$ cat src/rtl/fila_pkg.sv
// Shared types and constants for the FILA queue and its reader.
package fila_pkg;

   typedef enum logic [2:0] {IDLE, REQ, WAIT, PRESENT, DONE} fila_leitor_state_t;

   localparam int unsigned FILA_DEPTH  = 8;
   localparam int unsigned FILA_DATA_W = 8;
   localparam int unsigned FILA_RD_LAT = 2;

endpackage

$ cat src/rtl/fila_wait_cnt.sv
// Loadable down-counter shared by the read-latency wait and the consumer timeout.
// o_zero is look-ahead: it is high when the current decrement brings the count to zero.
module fila_wait_cnt #(
   parameter int unsigned W = 5
) (
   input  logic         i_clk,
   input  logic         i_rst,
   input  logic         i_load,
   input  logic [W-1:0] i_load_val,
   input  logic         i_dec,
   output logic         o_zero
);

   logic [W-1:0] r_cnt;

   always_ff @(posedge i_clk or posedge i_rst) begin
      if (i_rst) begin
         r_cnt <= '0;
      end else if (i_load) begin
         r_cnt <= i_load_val;
      end else if (i_dec && (r_cnt != '0)) begin
         r_cnt <= r_cnt - 1'b1;
      end
   end

   assign o_zero = (r_cnt <= W'(1));

endmodule

$ cat src/rtl/fila_leitor.sv
// FILA reader: pops bytes, waits the queue read latency and hands them out on valid/ready.
// Define FILA_LEITOR_TIMEOUT_EN to drop a byte the consumer ignores for TIMEOUT cycles.
module fila_leitor
   import fila_pkg::*;
#(
   parameter int unsigned LEN_W   = 4,
   parameter int unsigned CNT_W   = 4,
   parameter int unsigned RD_LAT  = FILA_RD_LAT,
   parameter int unsigned TIMEOUT = 16
) (
   input  logic                   clock_10KHz,
   input  logic                   reset,
   input  logic [LEN_W-1:0]       q_len_in,
   input  logic [FILA_DATA_W-1:0] q_data_in,
   output logic                   q_dequeue_out,
   input  logic                   start_in,
   input  logic [CNT_W-1:0]       burst_in,
   output logic                   busy_out,
   output logic                   done_out,
   output logic [CNT_W-1:0]       drained_out,
   output logic [FILA_DATA_W-1:0] out_data,
   output logic                   out_valid,
   input  logic                   out_ready,
   output logic                   timeout_out
);

   localparam int unsigned WAIT_MAX = (TIMEOUT > RD_LAT) ? TIMEOUT : RD_LAT;
   localparam int unsigned WAIT_W   = $clog2(WAIT_MAX + 1);
   localparam logic [CNT_W-1:0] DRAIN_MAX = '1;

   fila_leitor_state_t     r_state, w_state_nx;
   logic [CNT_W-1:0]       r_remaining, r_drained, w_drained_inc;
   logic                   r_counted;
   logic [FILA_DATA_W-1:0] r_data;
   logic                   w_start, w_capture, w_accept;
   logic                   w_cnt_load, w_cnt_dec, w_cnt_zero;
   logic [WAIT_W-1:0]      w_cnt_val;
`ifdef FILA_LEITOR_TIMEOUT_EN
   logic                   w_abort;
   logic                   r_timeout;
`endif

   assign w_drained_inc = r_drained + 1'b1;

   always_comb begin
      w_state_nx    = r_state;
      w_start       = 1'b0;
      w_capture     = 1'b0;
      w_accept      = 1'b0;
      w_cnt_load    = 1'b0;
      w_cnt_dec     = 1'b0;
      w_cnt_val     = WAIT_W'(RD_LAT);
      q_dequeue_out = 1'b0;
`ifdef FILA_LEITOR_TIMEOUT_EN
      w_abort       = 1'b0;
`endif
      unique case (r_state)
         IDLE: begin
            if (start_in) begin
               w_start    = 1'b1;
               w_state_nx = REQ;
            end
         end
         REQ: begin
            if (q_len_in == '0) begin
               w_state_nx = DONE;
            end else begin
               q_dequeue_out = 1'b1;
               w_cnt_load    = 1'b1;
               w_state_nx    = WAIT;
            end
         end
         WAIT: begin
            w_cnt_dec = 1'b1;
            if (w_cnt_zero) begin
               w_capture  = 1'b1;
               w_state_nx = PRESENT;
`ifdef FILA_LEITOR_TIMEOUT_EN
               // Same counter is re-armed as the consumer timeout.
               w_cnt_load = 1'b1;
               w_cnt_val  = WAIT_W'(TIMEOUT);
`endif
            end
         end
         PRESENT: begin
            if (out_ready) begin
               w_accept = 1'b1;
               if ((r_counted && (r_remaining == CNT_W'(1))) || (w_drained_inc == DRAIN_MAX)) begin
                  w_state_nx = DONE;
               end else begin
                  w_state_nx = REQ;
               end
            end
`ifdef FILA_LEITOR_TIMEOUT_EN
            else begin
               w_cnt_dec = 1'b1;
               if (w_cnt_zero) begin
                  w_abort    = 1'b1;
                  w_state_nx = DONE;
               end
            end
`endif
         end
         DONE:    w_state_nx = IDLE;
         default: w_state_nx = IDLE;
      endcase
   end

   always_ff @(posedge clock_10KHz or posedge reset) begin
      if (reset) begin
         r_state     <= IDLE;
         r_remaining <= '0;
         r_counted   <= 1'b0;
         r_drained   <= '0;
         r_data      <= '0;
      end else begin
         r_state <= w_state_nx;
         if (w_start) begin
            r_remaining <= burst_in;
            r_counted   <= (burst_in != '0);
            r_drained   <= '0;
         end
         if (w_capture) begin
            r_data <= q_data_in;
         end
         if (w_accept) begin
            r_drained <= w_drained_inc;
            if (r_counted) begin
               r_remaining <= r_remaining - 1'b1;
            end
         end
      end
   end

`ifdef FILA_LEITOR_TIMEOUT_EN
   always_ff @(posedge clock_10KHz or posedge reset) begin
      if (reset) begin
         r_timeout <= 1'b0;
      end else if (w_start) begin
         r_timeout <= 1'b0;
      end else if (w_abort) begin
         r_timeout <= 1'b1;
      end
   end
   assign timeout_out = r_timeout;
`else
   assign timeout_out = 1'b0;
`endif

   fila_wait_cnt #(
      .W (WAIT_W)
   ) u_wait_cnt (
      .i_clk      (clock_10KHz),
      .i_rst      (reset),
      .i_load     (w_cnt_load),
      .i_load_val (w_cnt_val),
      .i_dec      (w_cnt_dec),
      .o_zero     (w_cnt_zero)
   );

   assign out_valid   = (r_state == PRESENT);
   assign out_data    = r_data;
   assign done_out    = (r_state == DONE);
   assign busy_out    = (r_state == REQ) || (r_state == WAIT) || (r_state == PRESENT);
   assign drained_out = r_drained;

endmodule

$ cat config.mk
export PLATFORM = asap7
export DESIGN_NAME = fila_leitor
export DESIGN_NICKNAME = d
export VERILOG_FILES = /design/src/rtl/fila_pkg.sv /design/src/rtl/fila_wait_cnt.sv /design/src/rtl/fila_leitor.sv
export SDC_FILE = /design/constraint.sdc
export NUM_CORES = 1
export LEC_CHECK = 0
export BUFFER_PORTS_ARGS = -buffer_cell BUFx4_ASAP7_75t_R
export CORE_MARGIN = 1
export CORE_UTILIZATION = 35
export CORNER = TC
export CTS_CLUSTER_DIAMETER = 8
export CTS_CLUSTER_SIZE = 10
export DETAILED_ROUTE_END_ITERATION = 10
export GPL_TIMING_DRIVEN = 0
export PLACE_DENSITY = 0.71
export SYNTH_ARGS = -nofsm -noshare
export SYNTH_HDL_FRONTEND = slang
export SYNTH_SLANG_ARGS = --single-unit
$ cat constraint.sdc
# times in ps, capacitances in fF
create_clock -name clock_10KHz -period 210 [get_ports clock_10KHz]
set_clock_uncertainty 5 [all_clocks]
set_input_delay 42 -clock clock_10KHz [delete_from_list [all_inputs] [get_ports clock_10KHz]]
set_output_delay 42 -clock clock_10KHz [all_outputs]
set_load 1 [all_outputs]
$ cat asap7_excerpts/config.mk
# Some lines of asap7/config.mk
# A value set with ?= is a default, which the design's own settings replace.
export DONT_USE_CELLS          = *x1p*_ASAP7* *xp*_ASAP7*
export DONT_USE_CELLS          += SDF* ICG*
export MIN_ROUTING_LAYER       ?= M2
export MIN_CLK_ROUTING_LAYER   ?= M4
export MAX_ROUTING_LAYER       ?= M7
$ cat asap7_excerpts/tech.lef
# Some lines of asap7/lef/asap7_tech_1x_201209.lef
LAYER M1
  TYPE ROUTING ;
  DIRECTION VERTICAL ;
  PITCH 0.036 ;
  WIDTH 0.018 ;
END M1
LAYER M2
  TYPE ROUTING ;
  DIRECTION HORIZONTAL ;
  WIDTH 0.018 ;
  PITCH 0.045 0.036 ;
END M2
LAYER M3
  TYPE ROUTING ;
  DIRECTION VERTICAL ;
  PITCH 0.036 ;
  WIDTH 0.018 ;
END M3
LAYER M4
  TYPE ROUTING ;
  DIRECTION HORIZONTAL ;
  PITCH 0.048 ;
  WIDTH 0.024 ;
END M4
LAYER M5
  TYPE ROUTING ;
  DIRECTION VERTICAL ;
  PITCH 0.048 ;
  WIDTH 0.024 ;
END M5
LAYER M6
  TYPE ROUTING ;
  DIRECTION HORIZONTAL ;
  PITCH 0.064 ;
  WIDTH 0.032 ;
END M6
LAYER M7
  TYPE ROUTING ;
  DIRECTION VERTICAL ;
  PITCH 0.064 ;
  WIDTH 0.032 ;
  TYPE ROUTING ;
  DIRECTION VERTICAL ;
END M7
# Some lines of asap7/lef/asap7sc7p5t_28_R_1x_220121a.lef
SITE asap7sc7p5t
  CLASS CORE ;
  SIZE 0.054 BY 0.270 ;
END asap7sc7p5t
$ cat asap7_excerpts/setRC.tcl
# Some lines of asap7/setRC.tcl
# Resistance in kohm and capacitance in fF, per um of wire. Final timing uses extracted values instead.
set_layer_rc -layer M2 -resistance 4.62311E-02 -capacitance 1.84542E-01
set_layer_rc -layer M3 -resistance 3.63251E-02 -capacitance 1.53955E-01
set_layer_rc -layer M4 -resistance 2.03083E-02 -capacitance 1.89434E-01
set_layer_rc -layer M5 -resistance 1.93005E-02 -capacitance 1.71593E-01
set_layer_rc -layer M6 -resistance 1.18619E-02 -capacitance 1.76146E-01
set_layer_rc -layer M7 -resistance 1.25311E-02 -capacitance 1.47030E-01
set_wire_rc -signal -resistance 3.23151E-02 -capacitance 1.73323E-01
set_wire_rc -clock -resistance 5.13971E-02 -capacitance 1.44549E-01
$ cat asap7_excerpts/cells.lib
/* Parts of the Liberty data used for synthesis and timing (excerpt, values as in the source).
   Cells: for some kinds of gate, the type with the most instances after synthesis of the first run.
   It also covers part of the worst setup path after layout of the first run. Some of that path's
   arcs have their delay table, with only the index points near the path's slews and loads. All
   files have the units and conditions of the first. Everything else is left out. */
/* asap7/lib/NLDM/asap7sc7p5t_INVBUF_RVT_TT_nldm_220122.lib.gz */
library (asap7sc7p5t_INVBUF_RVT_TT_nldm_211120) {
  delay_model : table_lookup;
  capacitive_load_unit (1,ff);
  leakage_power_unit : "1pW";
  time_unit : "1ps";
  voltage_unit : "1V";
  nom_temperature : 25;
  nom_voltage : 0.7;
  operating_conditions (PVT_0P7V_25C) {
    process : 1;
    temperature : 25;
    voltage : 0.7;
  }
  lu_table_template (delay_template_7x7_x1) {
    variable_1 : input_net_transition;
    variable_2 : total_output_net_capacitance;
  }
  cell (BUFx6f_ASAP7_75t_R) {
    area : 0.1458;
    pin (Y) {
      direction : output;
      function : "A";
      max_capacitance : 184.32;
      timing () {
        related_pin : "A";
        timing_sense : positive_unate;
        timing_type : combinational;
        cell_rise (delay_template_7x7_x1) {
          index_1 ("5, 10");
          index_2 ("2.88, 5.76");
          values ( \
            "14.6889, 17.1104", \
            "16.4199, 18.8364" \
          );
        }
      }
    }
    pin (A) {
      direction : input;
      capacitance : 1.20287;
      rise_capacitance : 1.20169;
      fall_capacitance : 1.20287;
    }
  }
  cell (INVx11_ASAP7_75t_R) {
    area : 0.18954;
    pin (Y) {
      direction : output;
      function : "!A";
      max_capacitance : 368.64;
      timing () {
        related_pin : "A";
        timing_sense : negative_unate;
        timing_type : combinational;
        cell_rise (delay_template_7x7_x1) {
          index_1 ("10, 20, 40");
          index_2 ("5.76, 11.52");
          values ( \
            "8.10634, 10.4475", \
            "10.5356, 13.6835", \
            "13.9335, 18.2589" \
          );
        }
      }
    }
    pin (A) {
      direction : input;
      capacitance : 6.33283;
      rise_capacitance : 6.33283;
      fall_capacitance : 6.32565;
    }
  }
  cell (INVx1_ASAP7_75t_R) {
    area : 0.04374;
    leakage_power () {
      value : 51.1588;
    }
    pin (Y) {
      direction : output;
      function : "!A";
      max_capacitance : 46.08;
    }
    pin (A) {
      direction : input;
      capacitance : 0.619928;
      rise_capacitance : 0.619928;
      fall_capacitance : 0.619647;
    }
  }
}
/* asap7/lib/NLDM/asap7sc7p5t_OA_RVT_TT_nldm_211120.lib.gz */
library (asap7sc7p5t_OA_RVT_TT_nldm_211120) {
  lu_table_template (delay_template_7x7_x1) {
    variable_1 : input_net_transition;
    variable_2 : total_output_net_capacitance;
  }
  cell (OA21x2_ASAP7_75t_R) {
    area : 0.10206;
    leakage_power () {
      value : 177.822;
    }
    pin (Y) {
      direction : output;
      function : "(A1 * B) + (A2 * B)";
      max_capacitance : 92.16;
      timing () {
        related_pin : "A2";
        timing_sense : positive_unate;
        timing_type : combinational;
        cell_rise (delay_template_7x7_x1) {
          index_1 ("10, 20, 40");
          index_2 ("1.44, 2.88, 5.76");
          values ( \
            "21.9589, 25.6327, 31.9927", \
            "25.0815, 28.7889, 35.1427", \
            "30.4579, 34.2161, 40.6171" \
          );
        }
      }
    }
    pin (A1) {
      direction : input;
      capacitance : 0.554684;
      rise_capacitance : 0.547145;
      fall_capacitance : 0.554684;
    }
    pin (A2) {
      direction : input;
      capacitance : 0.584891;
      rise_capacitance : 0.583924;
      fall_capacitance : 0.584891;
    }
    pin (B) {
      direction : input;
      capacitance : 0.572654;
      rise_capacitance : 0.572654;
      fall_capacitance : 0.565111;
    }
  }
}
/* asap7/lib/NLDM/asap7sc7p5t_SEQ_RVT_TT_nldm_220123.lib */
library (asap7sc7p5t_SEQ_RVT_TT_nldm_220123) {
  lu_table_template (delay_template_7x7) {
    variable_1 : input_net_transition;
    variable_2 : total_output_net_capacitance;
  }
  cell (DFFASRHQNx1_ASAP7_75t_R) {
    area : 0.37908;
    leakage_power () {
      value : 288.555;
    }
    pin (QN) {
      direction : output;
      function : "IQN";
      max_capacitance : 46.08;
      timing () {
        related_pin : "CLK";
        timing_sense : non_unate;
        timing_type : rising_edge;
        cell_fall (delay_template_7x7) {
          index_1 ("40, 80");
          index_2 ("0.72, 1.44");
          values ( \
            "63.0432, 68.8819", \
            "71.2421, 77.1001" \
          );
        }
      }
    }
    pin (CLK) {
      direction : input;
      capacitance : 0.462899;
      rise_capacitance : 0.462899;
      fall_capacitance : 0.461096;
    }
    pin (D) {
      direction : input;
      capacitance : 0.561679;
      rise_capacitance : 0.561679;
      fall_capacitance : 0.558755;
    }
    pin (RESETN) {
      direction : input;
      capacitance : 0.73979;
      rise_capacitance : 0.73979;
      fall_capacitance : 0.737324;
    }
    pin (SETN) {
      direction : input;
      capacitance : 1.07945;
      rise_capacitance : 1.07724;
      fall_capacitance : 1.07945;
    }
    ff (IQN,IQNN) {
      clear : "!SETN";
      clocked_on : "CLK";
      next_state : "!D";
      preset : "!RESETN";
    }
  }
}
/* asap7/lib/NLDM/asap7sc7p5t_SIMPLE_RVT_TT_nldm_211120.lib.gz */
library (asap7sc7p5t_SIMPLE_RVT_TT_nldm_211120) {
  lu_table_template (delay_template_7x7_x1) {
    variable_1 : input_net_transition;
    variable_2 : total_output_net_capacitance;
  }
  cell (AND4x1_ASAP7_75t_R) {
    area : 0.10206;
    pin (Y) {
      direction : output;
      function : "(A * B * C * D)";
      max_capacitance : 46.08;
      timing () {
        related_pin : "B";
        timing_sense : positive_unate;
        timing_type : combinational;
        cell_rise (delay_template_7x7_x1) {
          index_1 ("20, 40, 80");
          index_2 ("0.72, 1.44");
          values ( \
            "31.2459, 35.3909", \
            "35.6354, 39.8292", \
            "42.0412, 46.3338" \
          );
        }
      }
    }
    pin (A) {
      direction : input;
      capacitance : 0.59462;
      rise_capacitance : 0.593463;
      fall_capacitance : 0.59462;
    }
    pin (B) {
      direction : input;
      capacitance : 0.552521;
      rise_capacitance : 0.552521;
      fall_capacitance : 0.541169;
    }
    pin (C) {
      direction : input;
      capacitance : 0.549304;
      rise_capacitance : 0.549304;
      fall_capacitance : 0.53609;
    }
    pin (D) {
      direction : input;
      capacitance : 0.567779;
      rise_capacitance : 0.567779;
      fall_capacitance : 0.554802;
    }
  }
}
Use of the excerpt's cells after synthesis of the first run:

Cells by type
* INVx1: count 28, area of all instances 1.225 µm²
* DFFASRHQNx1: count 25, area of all instances 9.477 µm²
* OA21x2: count 13, area of all instances 1.327 µm²
* AND4x1: count 2, area of all instances 0.204 µm²
* INVx11: count 1, area of all instances 0.190 µm²
* other types (30): count 80, area of all instances 8.675 µm²
* all cells: count 149, area of all instances 21.097 µm²

Slew, load and delay along the final worst setup path of the first run:

Loads are pin plus wire capacitance. Wire resistance can move a delay away from a plain table lookup.

* kind: register to register
* launch clock arrival: 48.5 ps

Arc by arc
* DFFASRHQNx1: timing arc CLK -> QN, transitions rise -> fall, wire delay to the input 0.0 ps, slew at the input 40.5 ps, load 1.28 fF, arc delay 67.7 ps
* BUFx12: timing arc A -> Y, transitions fall -> fall, wire delay to the input 0.1 ps, slew at the input 26.2 ps, load 5.60 fF, arc delay 31.2 ps
* BUFx12f: timing arc A -> Y, transitions fall -> fall, wire delay to the input 0.3 ps, slew at the input 11.8 ps, load 9.10 fF, arc delay 19.1 ps
* INVx11: timing arc A -> Y, transitions fall -> rise, wire delay to the input 2.4 ps, slew at the input 14.0 ps, load 2.89 fF, arc delay 7.7 ps
* BUFx6f: timing arc A -> Y, transitions rise -> rise, wire delay to the input 0.2 ps, slew at the input 7.2 ps, load 5.05 fF, arc delay 17.1 ps
* BUFx12f: timing arc A -> Y, transitions rise -> rise, wire delay to the input 0.4 ps, slew at the input 12.0 ps, load 5.30 fF, arc delay 17.3 ps
* AND3x4: timing arc B -> Y, transitions rise -> rise, wire delay to the input 0.3 ps, slew at the input 9.1 ps, load 5.28 fF, arc delay 31.4 ps
* AND4x1: timing arc B -> Y, transitions rise -> rise, wire delay to the input 0.9 ps, slew at the input 21.1 ps, load 0.76 fF, arc delay 31.7 ps
* OA21x2: timing arc A2 -> Y, transitions rise -> rise, wire delay to the input 0.1 ps, slew at the input 15.3 ps, load 0.60 fF, arc delay 21.5 ps

* arrival: 297.8 ps
* data required time: 240.5 ps
* setup slack: -57.2 ps

==> out/metrics.yaml, run 1 <==
status: "finished with violations"
failed_checks: "negative setup slack"
clk_pin_slew_ps: 41
ys_seq_area_frac: 0.449
grt_pass1_vias: 1634
synthFlopType: "DFFASRHQNx1"
crit_path_end: "u_wait_cnt.r_cnt[3]"
cap_violations: 0
rsz0062_at_grt: "yes"
yosysWarnings: 1
clock_latency_ps: 50
timing.fmax_ghz: 3.74
n_antenna_cell: 0
via_count: 1702
power_switching_uw: 370
synth_common_cells: "28 x INVx1, 25 x DFFASRHQNx1, 13 x NAND2x1, 13 x OA21x2, 10 x AND2x2"
rr_startpoint: "r_state[1]"
io_buffer_count: 35
cts_sinks: 25
yosys-top-cells-area: "DFFASRHQNx1 45%, OA21x2 6.3%, INVx1 5.8%"
critPathRequiredTime_ps: 241
worst_setup_path_start_kind: "flip-flop"
area_delta_synth_final_pct: 58.3
p_per_area_nw_per_um2: 30600
fp-row-count: 28
slew_violations: 0
totalPowerFinal_mw: 1.02
layout-drive-gt1-share: 0.530
final_cell_area_sq_um: 33.4
leakage_nw: 28.2
die_y_um: 9.76
boundaryPins: 37
fin_crit_ps: 267
hold_viol_final: 0
grt_max_degree: 26
via_per_inst: 5.51
peakVddDrop_v: 0.00672
clk_path_buf_depth: 2
ys_types: 35
syn_avg_cell_area_sq_um: 0.142
coreArea_sq_um: 58.4
nets: 274
yosysTopAreaCell: "DFFASRHQNx1"
drt_pass1_iterations: 3
slowest_stage: "DFFASRHQNx1"
synthCells: 149
critPathLaunch: "r_state[1]"
grt_pass1_wl_um: 710
worstPathArrival_ps: 298
placed_area_sq_um: 27.5
max_stage_delay_ps: 68
path_common_cell: "BUFx12f"
drtAntennaViolNets: 0
reg2reg_depth: 8
drt-initial-drc-count: 38
combinationalPowerShare: 0.686
drt_wl_total_um: 443
syn_area_sq_um: 21.1
synth.most_common_cell: "INVx1"
routedWlPerCell_um: 1.43
path_class: "flip-flop to flip-flop"
dp_slack_ps: -38.5
cp-end-kind: "flip-flop"
finalSetupViolCount: 29
setup_tns_ps: -1240
worstMarginPinSlew_ps: 212
synth-seq-cells: 25
hpwl_um: 304
worstReg2RegEnd: "u_wait_cnt.r_cnt[3]"
htree_levels: 1
die_w_um: 9.76
max_slew_margin: 0.336
grt_usage: 0.0567
grt-ovfl-total: 0
cts_root_buf: "BUFx2"
dieArea_sq_um: 95.3
ff2ff_setup_slack_ps: -57
path_cells: "BUFx12, BUFx12f, INVx11, BUFx6f, BUFx12f, AND3x4, AND4x1, OA21x2"
p_int_uw: 653
fin_ws_ps: -57.2
drc: 0
power_frac_clock: 0.060
crit_path_max_fanout: 5
initial_core_util: 0.361
cts_buffers: 3
switching_share: 0.362
hold_class: "primary input to flip-flop"
gp_congestion: 0.487
post-place-cells: 264
final_cell_count_no_fill: 309
power_frac_seq: 0.254
cts_tree: "built"
finalCritPeriodShare: 1.27
async_reset_ff_frac: 1.00
netlist.area_leader.share: 0.449
power by group through the flow:
stage	clock network, mW	logic [mW]	registers [mW]
3_5_place_dp	0	0.452	0.278
3_3_place_gp	0	0.448	0.277
6_report	0.0610	0.702	0.260
4_1_cts	0.0621	0.602	0.261
5_1_grt	0.0651	0.729	0.265
2_1_floorplan	0	0.343	0.271
timing repair:
item                       CTS  global route
pin swaps                   14            13
setup endpoints to repair   32            37
resized for setup           24            18
hold buffers                 0             0
cloned                       1             1
setup buffers               24            15
worst max-delay path, delay by kind of cell, from the launching register on:
kind / cells / cell delay [ps]
DFF: 1 / 68
AOI/OAI and AO/OA: 1 / 21
buffers and inverters: 5 / 92
and+or+nand+nor: 2 / 63
per-layer routing:
| layer | track usage | wire length [um] | vias to the layer above |
|---|---|---|---|
| M1 | - | - | 679 |
| M2 | 0.123 | 163 | 920 |
| M3 | 0.117 | 231 | 84 |
| M4 | 0.0173 | 32 | 19 |
| M5 | 0.0185 | 15 | 0 |
| M6 | 0 | 0 | 0 |
| M7 | 0 | 0 | - |
cell type report:
class                           instances  area (sq um)
Tie cell                               26          1.14
Tap cell                               56          1.63
Fill cell                             303          25.0
Buffer                                  3         0.452
Inverter                               30          1.55
Sequential cell                        25          9.48
Timing Repair Buffer                   75          8.15
Multi-Input combinational cell         90          10.7
Clock buffer                            4         0.292
cell families (layout without fill, tap and decap cells):
kind of cell,after synthesis,after routing,synth area share
compound gates,35,35,0.198
xor+xnor,1,1,0.00760
buf+inv,33,112,0.0898
flops,25,25,0.449
other cells,2,26,0.00415
simple gates,53,54,0.252
flip-flops by register name (all words and copies together), names as in the netlist:
register	count
r_remaining	4
out_data	8
drained_out	4
r_state	3
r_counted	1
u_wait_cnt.r_cnt	5
worst min path at each step:
stage	from	end	slack, ps	depth (start not counted)
after floorplan	q_data_in[0]	out_data[0]	48	1
after global placement	drained_out[3]	drained_out[3]	52	1
after detailed placement	drained_out[3]	drained_out[3]	52	1
after CTS	q_data_in[1]	out_data[1]	8	2
after global routing	q_data_in[3]	out_data[3]	6	2
final	q_data_in[1]	out_data[1]	9	2
stage by stage:
| stage | hold WS [ps] | util |
|---|---|---|
| 2_1_floorplan | 47.7 | - |
| 3_3_place_gp | 51.6 | 0.471 |
| 3_5_place_dp | 52.1 | 0.471 |
| 4_1_cts | 7.81 | 0.534 |
| 5_1_grt | 5.95 | 0.572 |
| 6_report | 9.15 | 0.572 |
cells in the final DEF (no fill, tap or decap), types with 4 or more instances in the layout:
| master | n |
|---|---|
| DFFASRHQNx1 | 25 |
| INVx1 | 25 |
| AOI21x1 | 5 |
| BUFx4f | 8 |
| TIEHIx1 | 25 |
| AND3x1 | 5 |
| BUFx2 | 5 |
| AND2x2 | 7 |
| NOR2x1 | 7 |
| AO21x1 | 4 |
| NAND2x1 | 7 |
| BUFx6f | 12 |
| OA21x2 | 13 |
| BUFx4 | 25 |
| NAND2x2 | 6 |
| BUFx3 | 29 |
Power figures use the tool's default switching activity.
==> run 2, diff against run 1 <==
- ABC_AREA: default -> 1
- PLACE_DENSITY: 0.71 -> 0.7
==> run 2 against run 1 <==
Effect of this change:
- the flow still finishes with violations (negative setup slack)
- wire length grew 6.1%
- final cell count up 13%
- combinational power is 21% higher
- highest routed layer unchanged
==> out/metrics.yaml, run 2 <==
status: "finished with violations"
failed_checks: "negative setup slack"
path_depth: 6  # -2
nets: 307  # +12%
via_per_inst: 5.20  # -5.6%
final_cell_count_no_fill: 348  # +13%
slowest_stage: "DFFASRHQNx1"
synth-seq-cells: 25  # unchanged
grt-ovfl-total: 0  # unchanged
leakage_nw: 30.7  # +8.8%
drtAntennaViolNets: 0  # unchanged
multi_input_area_sq_um: 13.5  # +26%
yosys-top-cells-area: "DFFASRHQNx1 37%, NOR2x1 6.1%, AOI21x1 5.9%"
cap_violations: 0  # unchanged
drt-m2-wl_um: 172  # +5.5%
dr_wl_m4_um: 22  # -31%
grt_max_degree: 26  # unchanged
timing.fmax_ghz: 3.77  # +0.86%
critPathRequiredTime_ps: 163  # -78 ps
worstMarginPinSlew_ps: 212  # +0.00798 ps
cp-end-kind: "output pin"
rsz0062_at_grt: "yes"
reg2reg_depth: 7  # -1
setup_tns_ps: -960  # +280 ps
finalCritPeriodShare: 1.26  # -0.0109
cts_buffers: 3  # unchanged
final_core_util: 0.519  # -0.0527
synthFlopType: "DFFASRHQNx1"
cts_root_buf: "BUFx2"
drt_pass1_iterations: 4  # +1
p_per_area_nw_per_um2: 31500  # +2.7%
power_frac_seq: 0.220  # -0.034
clock_latency_ps: 52  # +2 ps
synthCells: 187  # +26%
ff2ff_setup_slack_ps: -43  # +15 ps
path_common_cell: "BUFx6f"
layout-drive-gt1-share: 0.448  # -0.0821
fill_cells: 405  # +34%
grt_usage: 0.0525  # -0.00419
mostFrequentLayoutCells: "29 x INVx1, 27 x BUFx3, 25 x DFFASRHQNx1, 25 x TIEHIx1, 19 x BUFx4"
post-place-cells: 308  # +17%
path_buf_inv: 4  # -1
max_slew_margin: 0.336  # about the same
coreArea_sq_um: 71.4  # +22%
synth_xor_area_frac: 0.0374  # +0.0298
finalSetupViolCount: 29  # unchanged
boundaryPins: 37  # unchanged
syn_area_sq_um: 25.7  # +22%
grt_pass1_wl_um: 765  # +7.7%
synthAdderAreaFrac: 0  # unchanged
die_w_um: 10.6  # +8.3%
critPathLaunch: "r_state[0]"
fp-row-count: 31  # +11%
hpwl_um: 336  # +11%
slew_violations: 0  # unchanged
max_stage_delay_ps: 68  # about the same
synth.most_common_cell: "INVx1"
wl_m3_um: 248  # +7.4%
dp_slack_ps: -26.0  # +12.6 ps
fin_ws_ps: -55.0  # +2.29 ps
n_antenna_cell: 0  # unchanged
synth_comb_area_leader: "simple AND/OR/NAND/NOR gates"
cts_sinks: 25  # unchanged
ys_seq_area_frac: 0.368  # -0.0811
dieArea_sq_um: 112  # +17%
path_cells: "BUFx6f, INVx5, AND3x4, NAND2x2, INVx3, BUFx6f"
postCtsHoldBufs: 0  # unchanged
async_reset_ff_frac: 1.00  # unchanged
grt_pass1_vias: 1796  # +9.9%
final_common_cell: "INVx1"
gp_congestion: 0.531  # +9.0%
initial_core_util: 0.361  # -0.000836
path_delay_family: "flip-flops"
p_int_uw: 677  # +3.7%
yosysTopAreaCell: "DFFASRHQNx1"
synth_common_cells: "33 x INVx1, 25 x DFFASRHQNx1, 18 x NOR2x1, 14 x AND3x1"
worstReg2RegEnd: "r_remaining[0]"
yosysWarnings: 1  # unchanged
crit_path_max_fanout: 2  # -3
hold_class: "primary input to flip-flop"
synth_compound_area_frac: 0.139  # -0.0584
largest_reg_flops: 8  # unchanged
routedWlPerCell_um: 1.35  # -5.8%
peakVddDrop_v: 0.00642  # -4.4%
via_count: 1809  # +6.3%
die_y_um: 10.6  # +8.3%
power_frac_clock: 0.055  # -0.005
top_layer: "M5"
drt-initial-drc-count: 18  # -53%
worstPathArrival_ps: 218  # -80 ps
combinationalPowerShare: 0.725  # +0.039
drc: 0  # unchanged
path_class: "flip-flop to output pin"
hold_viol_final: 0  # unchanged
crit_path_end: "q_dequeue_out"
io_buffer_count: 35  # unchanged
holdPathStages: 3  # +1
fin_crit_ps: 265  # -2.29 ps
synthSimpleGateAreaFrac: 0.340  # +0.0888
seq_area_sq_um: 9.48  # unchanged
syn_avg_cell_area_sq_um: 0.138  # -2.8%
totalPowerFinal_mw: 1.17  # +14%
worst_setup_path_start_kind: "flip-flop"
clk_path_buf_depth: 2  # unchanged
clk_pin_slew_ps: 48  # +7 ps
switching_share: 0.420  # +0.0580
area_delta_synth_final_pct: 44.0
htree_levels: 1  # unchanged
rr_startpoint: "r_state[1]"
cts_tree: "built"
drt_wl_total_um: 470  # +6.1%
ys_types: 32  # -8.6%
power_switching_uw: 490  # +32%
netlist.area_leader.share: 0.368  # -0.0811
## run 2: worst reg2reg max path, stage delays in order, from the launching register on
cell and delay, ps:
DFFASRHQNx1 76, BUFx12 37, BUFx12f 20, NAND3x2 20, NOR2x2 23, AOI21x1 28
NAND2x1 19, NAND2x2 13
## run 2: per-stage QoR
| step | instance area, sq um | hold WS, ps |
|---|---|---|
| floorplan | 27.0 | 48.9 |
| global placement | 32.4 | 50.5 |
| detailed placement | 32.4 | 51.4 |
| CTS | 35.7 | 15.6 |
| global route | 37.1 | 14.5 |
| finish | 37.1 | 17.0 |
## run 2: kinds of logic after synthesis
logic type,count (synthesis)
other,2
flip-flops,25
buffers and inverters,46
AO/OA/AOI/OAI,32
AND/OR/NAND/NOR,76
XOR/XNOR,6
## run 2: repair_timing
item / 4_1_cts / 5_1_grt
setup buffers: 22 / 15
endpoints found under the setup margin: 30 / 41
pin swaps: 13 / 13
cloned: 1 / 0
resized for setup: 24 / 16
## run 2: area by class of cell
type,instances,share of cell area
sequential,25,0.256
inverter,38,0.0535
timing repair buffer,72,0.218
clock buffer,3,0.00590
tap,62,0.0488
tie,26,0.0307
buffer,7,0.0216
multi-input combinational,114,0.363
clock inverter,1,0.00236
## run 2: how the worst min path moves through the flow
stage	from	endpoint	slack (ps)
6_report	q_data_in[6]	out_data[6]	17
3_5_place_dp	drained_out[3]	drained_out[3]	51
3_3_place_gp	drained_out[3]	drained_out[3]	51
4_1_cts	q_data_in[6]	out_data[6]	16
2_1_floorplan	drained_out[3]	drained_out[3]	49
5_1_grt	q_data_in[3]	out_data[3]	14
## run 2: routing by layer
metal / up-vias / GRT usage
M1: 746 / -
M2: 965 / 0.104
M3: 67 / 0.114
M4: 31 / 0.0153
M5: 0 / 0.0209
M6: 0 / 0
M7: - / 0
## run 2: power by group through the flow
| stage | Combinational [mW] | Sequential [mW] | Clock [mW] |
|---|---|---|---|
| 2_1_floorplan | 0.528 | 0.263 | 0 |
| 3_3_place_gp | 0.639 | 0.267 | 0 |
| 3_5_place_dp | 0.641 | 0.269 | 0 |
| 4_1_cts | 0.787 | 0.257 | 0.0667 |
| 5_1_grt | 0.883 | 0.261 | 0.0699 |
| 6_report | 0.846 | 0.257 | 0.0636 |
==> run 3, diff against run 2 <==
- PLACE_DENSITY: 0.7 -> default
- PLACE_DENSITY_LB_ADDON: default -> 0.25
==> run 3 against run 2 <==
Effect of this change:
- the flow still finishes with violations (negative setup slack)
- utilization decreased by 1.9 points
- wire length decreased by 3.0%
- critical path depth unchanged
- non-clock buffer count decreased by 12
- sequential power about the same
- final cell count decreased by 3.4%
- flip-flop and latch count unchanged
- first-iteration DRC count decreased by 17%
- via count decreased by 1.6%
- largest power group unchanged
- highest routed layer unchanged
==> out/metrics.yaml, run 3 (same netlist as run 2, synthesis figures left out) <==
status: "finished with violations"
failed_checks: "negative setup slack"
power_switching_uw: 468  # -4.3%
timing.fmax_ghz: 3.84  # +1.8%
clk_pin_slew_ps: 42  # -6 ps
grt_usage: 0.0539  # +0.00147
p_per_area_nw_per_um2: 30900  # -1.9%
finalCritPeriodShare: 1.24  # -0.0223
largest_reg_flops: 8  # unchanged
postCtsHoldBufs: 0  # unchanged
boundaryPins: 37  # unchanged
hold_class: "primary input to flip-flop"
hold_viol_final: 0  # unchanged
leakage_nw: 28.4  # -7.5%
drt-initial-drc-count: 15  # -3
gp_congestion: 0.515  # -3.1%
via_count: 1780  # -1.6%
area_delta_synth_final_pct: 38.6
fp-row-count: 31  # unchanged
drc: 0  # unchanged
die_w_um: 10.6  # unchanged
final_cell_area_sq_um: 35.7  # -3.7%
grt_max_degree: 26  # unchanged
path_class: "flip-flop to output pin"
htree_levels: 1  # unchanged
grt_pass1_wl_um: 778  # +1.7%
cts_sinks: 25  # unchanged
finalSetupViolCount: 29  # unchanged
dr_wl_m4_um: 21  # -4.5%
combinationalPowerShare: 0.709  # -0.016
drt-m2-wl_um: 172  # unchanged
cts_root_buf: "BUFx2"
wl_m3_um: 237  # -4.4%
p_int_uw: 633  # -6.5%
coreArea_sq_um: 71.4  # unchanged
rsz0062_at_grt: "yes"
drt_pass1_iterations: 2  # -2
die_y_um: 10.6  # unchanged
grt-ovfl-total: 0  # unchanged
n_antenna_cell: 0  # unchanged
clock_latency_ps: 50  # -2 ps
placed_area_sq_um: 32.4  # unchanged
mostFrequentLayoutCells: "28 x INVx1, 27 x BUFx4, 25 x DFFASRHQNx1, 25 x TIEHIx1, 18 x NOR2x1"
switching_share: 0.425  # +0.00552
power_frac_seq: 0.235  # +0.015
power_frac_clock: 0.056  # about the same
final_cell_count_no_fill: 336  # -3.4%
io_buffer_count: 35  # unchanged
worst_setup_path_start_kind: "flip-flop"
routedWlPerCell_um: 1.36  # +0.49%
critPathRequiredTime_ps: 163  # about the same
drtAntennaViolNets: 0  # unchanged
initial_core_util: 0.361  # unchanged
fin_ws_ps: -50.3  # +4.68 ps
worstMarginPinSlew_ps: 214  # +1.56 ps
via_per_inst: 5.30  # +1.9%
post-place-cells: 308  # unchanged
setup_tns_ps: -869  # +90.7 ps
max_slew_margin: 0.332  # -0.00487
cts_tree: "built"
hpwl_um: 342  # +1.8%
final_common_cell: "INVx1"
grt_pass1_vias: 1814  # +1.0%
cts_buffers: 3  # unchanged
worstPathArrival_ps: 213  # -5 ps
final_core_util: 0.500  # -0.0194
totalPowerFinal_mw: 1.10  # -5.6%
dieArea_sq_um: 112  # unchanged
fin_crit_ps: 260  # -4.68 ps
peakVddDrop_v: 0.00596  # -7.2%
nets: 295  # -3.9%
clk_path_buf_depth: 2  # unchanged
layout-drive-gt1-share: 0.423  # -0.0242
cap_violations: 0  # unchanged
drt_wl_total_um: 456  # -3.0%
cp-end-kind: "output pin"
slew_violations: 0  # unchanged
crit_path_max_fanout: 2  # unchanged
==> run 3: cell count changes in the layout (fill, tap and decap cells not counted) <==
| cell | change |
|---|---|
| BUFx2 | +1 |
| BUFx3 | -10 |
| BUFx4 | +8 |
| BUFx4f | -7 |
| BUFx6f | -3 |
| INVx1 | -1 |
| INVx2 | +1 |
| INVx3 | +1 |
| INVx4 | -2 |
| NOR2x1 | +1 |
| NOR2x2 | -1 |
==> run 3: metrics by stage <==
step | setup slack (ps) | hold slack (ps)
5_1_grt | -60.8 | 17.6
2_1_floorplan | -8.34 | 48.9
3_5_place_dp | -27.9 | 51.1
6_report | -50.3 | 19.7
4_1_cts | -55.3 | 17.6
3_3_place_gp | -27.0 | 51.0
==> run 3: worst paths after layout <==
kind	startpoint	to	slack (ps)	cells after the start
max	r_state[0]	q_dequeue_out	-50	6
min	q_data_in[6]	out_data[6]	20	3
max reg2reg	r_state[1]	r_remaining[0]	-42	8
min reg2reg	u_wait_cnt.r_cnt[4]	u_wait_cnt.r_cnt[4]	60	2
max in group asynchronous	reset	out_data[1]	122	2
min in group asynchronous	reset	out_data[5]	43	2
==> run 3: repair_timing <==
item	CTS	global route
setup buffers	19	5
resized for setup	20	11
gates cloned	1	0
pin swaps	16	9
setup endpoints to repair	31	34
==> run 3: power groups by stage <==
stage | clock (mW) | combinational (mW) | sequential [mW]
5_1_grt | 0.0670 | 0.817 | 0.263
3_3_place_gp | 0 | 0.641 | 0.267
6_report | 0.0615 | 0.781 | 0.259
2_1_floorplan | 0 | 0.528 | 0.263
3_5_place_dp | 0 | 0.644 | 0.268
4_1_cts | 0.0640 | 0.772 | 0.257
==> run 3: layer usage <==
| layer | GRT usage | vias to the layer above | part of all wire |
|---|---|---|---|
| M4 | 0.0179 | 33 | 0.046 |
| M1 | - | 723 | - |
| M6 | 0 | 0 | 0 |
| M2 | 0.109 | 958 | 0.38 |
| M7 | 0 | - | 0 |
| M3 | 0.115 | 66 | 0.52 |
| M5 | 0.0194 | 0 | 0.053 |
==> run 3: cell type report <==
type | instances | area, sq um
Buffer | 7 | 0.802
Clock buffer | 4 | 0.292
Fill cell | 389 | 35.7
Inverter | 38 | 1.98
Multi-Input combinational cell | 114 | 13.4
Sequential cell | 25 | 9.48
Tap cell | 62 | 1.81
Tie cell | 26 | 1.14
Timing Repair Buffer | 60 | 6.78
==> run 3: critical path: stages (launching register included) <==
cell,delay (ps)
DFFASRHQNx1,68
BUFx6f,24
INVx5,7
AND3x4,26
NAND2x2,12
INVx3,10
BUFx6f,15
